<file path="src/rtl/datapath.sv">
// Four-bit accumulator datapath: input register with data/feedback mux, A/B operand demux, 3-bit-opcode ALU.
// Optional DATAPATH_OUT_REG_EN registers resultado/carry_out (and the feedback path uses the registered value).
module datapath (
    input  logic       clk,
    input  logic       rst,
    input  logic [3:0] dados,
    input  logic       sel21,
    input  logic       sel12,
    input  logic [2:0] operacao,
    output logic [3:0] resultado,
    output logic       carry_out
);

    localparam int unsigned W = 4;

    typedef enum logic [2:0] {
        OP_AND  = 3'b000,
        OP_OR   = 3'b001,
        OP_ADD  = 3'b010,
        OP_SUB  = 3'b011,
        OP_XOR  = 3'b100,
        OP_NOT  = 3'b101,
        OP_PASA = 3'b110,
        OP_PASB = 3'b111
    } op_e;

    logic [W-1:0] r_q;
    logic [W-1:0] a_q;
    logic [W-1:0] b_q;
    logic [W-1:0] alu_res;
    logic         alu_carry;
    logic [W:0]   wide;
    logic [W-1:0] feedback;

    // ALU; the 5-bit wide result carries ADD's carry and SUB's borrow in its MSB
    always_comb begin
        alu_res   = '0;
        alu_carry = 1'b0;
        wide      = '0;
        case (op_e'(operacao))
            OP_AND:  alu_res = a_q & b_q;
            OP_OR:   alu_res = a_q | b_q;
            OP_ADD: begin
                wide      = {1'b0, a_q} + {1'b0, b_q};
                alu_res   = wide[W-1:0];
                alu_carry = wide[W];
            end
            OP_SUB: begin
                wide      = {1'b0, a_q} - {1'b0, b_q};
                alu_res   = wide[W-1:0];
                alu_carry = wide[W];
            end
            OP_XOR:  alu_res = a_q ^ b_q;
            OP_NOT:  alu_res = ~a_q;
            OP_PASA: alu_res = a_q;
            OP_PASB: alu_res = b_q;
            default: alu_res = '0;
        endcase
    end

`ifdef DATAPATH_OUT_REG_EN
    logic [W-1:0] res_q;
    logic         carry_q;

    always_ff @(posedge clk) begin
        if (rst) begin
            res_q   <= '0;
            carry_q <= 1'b0;
        end else begin
            res_q   <= alu_res;
            carry_q <= alu_carry;
        end
    end

    assign resultado = res_q;
    assign carry_out = carry_q;
`else
    assign resultado = alu_res;
    assign carry_out = alu_carry;
`endif

    assign feedback = resultado;

    // Operands capture the pre-edge R value while R reloads every cycle
    always_ff @(posedge clk) begin
        if (rst) begin
            r_q <= '0;
            a_q <= '0;
            b_q <= '0;
        end else begin
            r_q <= sel21 ? feedback : dados;
            if (!sel12) a_q <= r_q;
            else        b_q <= r_q;
        end
    end

endmodule

</file>
<file path="config.mk">
export PLATFORM = asap7
export DESIGN_NAME = datapath
export DESIGN_NICKNAME = d
export VERILOG_FILES = /design/src/rtl/datapath.sv
export SDC_FILE = /design/constraint.sdc
export NUM_CORES = 1
export LEC_CHECK = 0
export BUFFER_PORTS_ARGS = -buffer_cell BUFx3_ASAP7_75t_R
export CELL_PAD_IN_SITES_DETAIL_PLACEMENT = 1
export CELL_PAD_IN_SITES_GLOBAL_PLACEMENT = 1
export CORE_MARGIN = 3
export CORE_UTILIZATION = 45
export CORNER = WC
export DETAILED_ROUTE_END_ITERATION = 6
export PLACE_DENSITY_LB_ADDON = 0.2
export SLEW_MARGIN = 5
export SYNTH_ARGS = -nofsm -noshare
export SYNTH_HDL_FRONTEND = slang
export SYNTH_SLANG_ARGS = --single-unit
</file>
<file path="constraint.sdc">
# times in ps, capacitances in fF
create_clock -name clk -period 670 [get_ports clk]
set_input_delay 67 -clock clk [delete_from_list [all_inputs] [get_ports clk]]
set_output_delay 67 -clock clk [all_outputs]
set_load 10 [all_outputs]
</file>
==> flow_summary_export.csv <==
group,metric,value,unit
synthesis,syn_area,16.2,um^2
sta,timing.fmax,1530,MHz
floorplanning,initial_core_util,48.0,%
critical_path,cp_slowest_stage_delay,113,ps
floorplanning,dieArea,144,um^2
finish,syn2layout_area_growth,9.02,%
detailed_routing,drt_wl_total,355,um
floorplanning,fp.dieW,12.0,um
synthesis,yosysWarnings,1,
clock_tree,path_clk_slew,36,ps
detailed_routing,firstDrtPassIters,2,
synthesis,avgSynthCellArea,0.120,um^2
pwr,cellInternalPower,32.0,uW
finish,diodes,0,
run,maxCapViolCount,0,
pwr,power,51.6,uW
sta,timing.final.ws_setup,15.8,ps
clock_tree,holdBufCountCts,0,
critical_path,startpoint_type,"flip-flop",
critical_path,critical_path_class,"reg -> out",
sta,slew_headroom,57.2,%
pwr,clkPwrFrac,17.7,%
synthesis,seq_area_frac_synth,21.7,%
floorplanning,die_y,12.0,um
clock_tree,clk_path_buf_depth,2,
synthesis,ys.flop_type,"DFFHQNx1",
sta,finalHoldViolCount,0,
sta,rsz0062_at_grt,"yes",
hold_path,min_path_type,"in -> reg",
global_route,grt_remaining_overflow,0,
critical_path,crit_path_frequent_cell,"FAx1",
global_route,grt_pass1_wl,554,um
pwr,p_sw_share,37.6,%
sta,tightest_slew,137,ps
detailed_routing,drt_iter0_drc,16,
floorplanning,ios,16,
clock_tree,cts_made_buffers,3,
clock_tree,htreeDepth,1,
pwr,ir_drop,0.766,mV
synthesis,synth_comb_area_leader,"compound AO/OA/AOI/OAI gates",
critical_path,slowest_stage,"DFFHQNx1",
place,dp_slack,81.3,ps
pwr,p_leak,193,nW
critical_path,cp_max_fo,6,
clock_tree,clk-insertion-delay-late,62,ps
global_route,grt_pass1_vias,1176,
synthesis,synth_fa_ha_area_share,5.87,%
synthesis,ys_types,37,
floorplanning,core.rowCount,21,
place,hpwl,279,um
critical_path,end_kind,"output pin",
run_status,outcome,"finished clean",
pwr,combPwrFrac,44.1,%
synthesis,async_flop_share,0,%
clock_tree,root_buffer,"BUFx2",
floorplanning,design.core.area,33.7,um^2
detailed_routing,ant_nets,0,
synthesis,yosys.area_share.simple,21.2,%
synthesis,ys_seq_elements,12,
detailed_routing,via_per_inst,6.66,
pwr,powerDensity,2930,mW/mm^2
sta,maxSlewViolCount,0,
detailed_routing,vias,1212,
global_route,grt_usage,2.95,%
pwr,seqPwrFrac,38.2,%
sta,post-route-min-period,654,ps
synthesis,synth_compound_area_share,31.3,%
critical_path,arrival,587,ps
critical_path,critical_path.cell_chain,"FAx1 > INVx1 > FAx1 > FAx1 > NOR2x1 > AO21x1 > OR3x1 > OR3x1 > BUFx6f",
detailed_routing,route.detailed.drc,0,
synthesis,synth_xor_area_share,4.24,%
pwr,p_sw,19.4,uW
finish,drive_gt1_share,43.6,%
clock_tree,tritoncts,"built",
sta,period_share,97.6,%
synthesis,syn_inst,135,
clock_tree,cts_sinks,12,
place,port_buffers,15,
sta,final-setup-viol-count,0,
global_route,grt_max_degree,17,
finish,fill_cells,252,
place,place_congestion,0.481,
sta,clock_skew,4.64,ps
finish,nNetsFinal,157,
synthesis,syn-num-nets,150,
detailed_routing,wl_per_cell,1.95,um
critical_path,crit_required,603,ps
sequential cells by signal, summed over array words and instances (netlist names):
register and cells:
r_q 4, b_q 4, a_q 4
synth_stat cells (all sizes together) (2+ instances only):
master | number | area share (%)
AOI22 | 2 | 1.8
AOI21 | 3 | 2.2
AND4 | 2 | 1.3
XNOR2 | 2 | 2.2
AO21 | 6 | 3.2
AND2 | 7 | 4.2
XOR2 | 2 | 2.1
INV | 19 | 5.5
OR2 | 2 | 1.1
DFFHQN | 12 | 22
OAI21 | 2 | 1.4
NOR2 | 5 | 2.7
BUF | 17 | 10
FA | 4 | 5.1
NAND2 | 10 | 5.4
OA211 | 11 | 7.9
OA21 | 7 | 4.4
OR3 | 8 | 4.3
stage by stage:
| step | instance area, um^2 | util [%] | setup TNS, ps | cells | hold WS, ps |
|---|---|---|---|---|---|
| floorplan | 16.2 | - | 0 | 135 | 59.4 |
| global placement | 17.3 | 51.3 | 0 | 178 | 86.3 |
| detailed placement | 17.3 | 51.3 | 0 | 178 | 86.4 |
| CTS | 17.5 | 51.9 | 0 | 181 | 13.8 |
| global route | 17.6 | 52.3 | -6.24 | 182 | 10.6 |
| finish | 17.6 | 52.3 | 0 | 182 | 16.3 |
power by group through the flow:
stage	registers [mW]	clock network [mW]	logic [mW]
floorplan	0.0203	0	0.0199
global placement	0.0203	0	0.0222
detailed placement	0.0203	0	0.0224
CTS	0.0197	0.00933	0.0225
global route	0.0198	0.0100	0.0237
finish	0.0197	0.00916	0.0227
timing repair:
item                       in CTS  in global routing
setup buffers                   0                  1
gates resized for setup         0                  2
setup endpoints to repair       0                  1
worst max-delay path, delay by kind of cell (launching register included):
kind / cells / cell delay, ps
buf+inv: 2 / 67
fa+ha+maj: 3 / 187
simple gates: 3 / 119
flops: 1 / 113
compound gates: 1 / 37
per-layer routing:
layer	vias to the layer above	wire [um]	global-route usage, %
M1	455	-	-
M2	691	142	6.20
M3	54	156	5.25
M4	12	36	1.54
M5	0	19	1.48
M6	0	0	0
M7	-	0	0
logic make-up after synthesis:
kind of cell,after synthesis
buffers and inverters,36
adders and majority gates,5
and+or+nand+nor,37
DFF,12
xor gates and xnor gates,4
AOI/OAI and AO/OA,41
cell type report:
cell class | count | area, um^2 | share of cell area (%)
clock buffer | 3 | 0.219 | 1.24
timing repair buffer | 19 | 1.66 | 9.44
tap | 42 | 1.22 | 6.95
inverter | 19 | 0.889 | 5.05
multi-input combinational | 87 | 10.1 | 57.5
sequential | 12 | 3.50 | 19.9
path summary, 6_finish.rpt:
| check | startpoint | to | slack [ps] | cells past startpoint |
|---|---|---|---|---|
| hold / removal | rst | r_q[2] | 16 | 2 |
| hold reg to reg | r_q[2] | a_q[2] | 119 | 2 |
| setup / recovery | b_q[1] | resultado[3] | 16 | 9 |
| setup reg to reg | b_q[1] | r_q[3] | 169 | 8 |
layout by cell type, fill, tap and decap left out, drive strengths merged, types with 2 or more instances in the layout:
cell / n
XNOR2: 2
DFFHQN: 12
OR3: 8
OA21: 7
AOI21: 3
BUF: 22
NAND2: 10
AND2: 7
XOR2: 2
OAI21: 2
AOI22: 2
NOR2: 5
OR2: 2
AO21: 6
OA211: 11
AND4: 2
INV: 19
FA: 4
No activity file was read; power rests on OpenSTA's default activity.
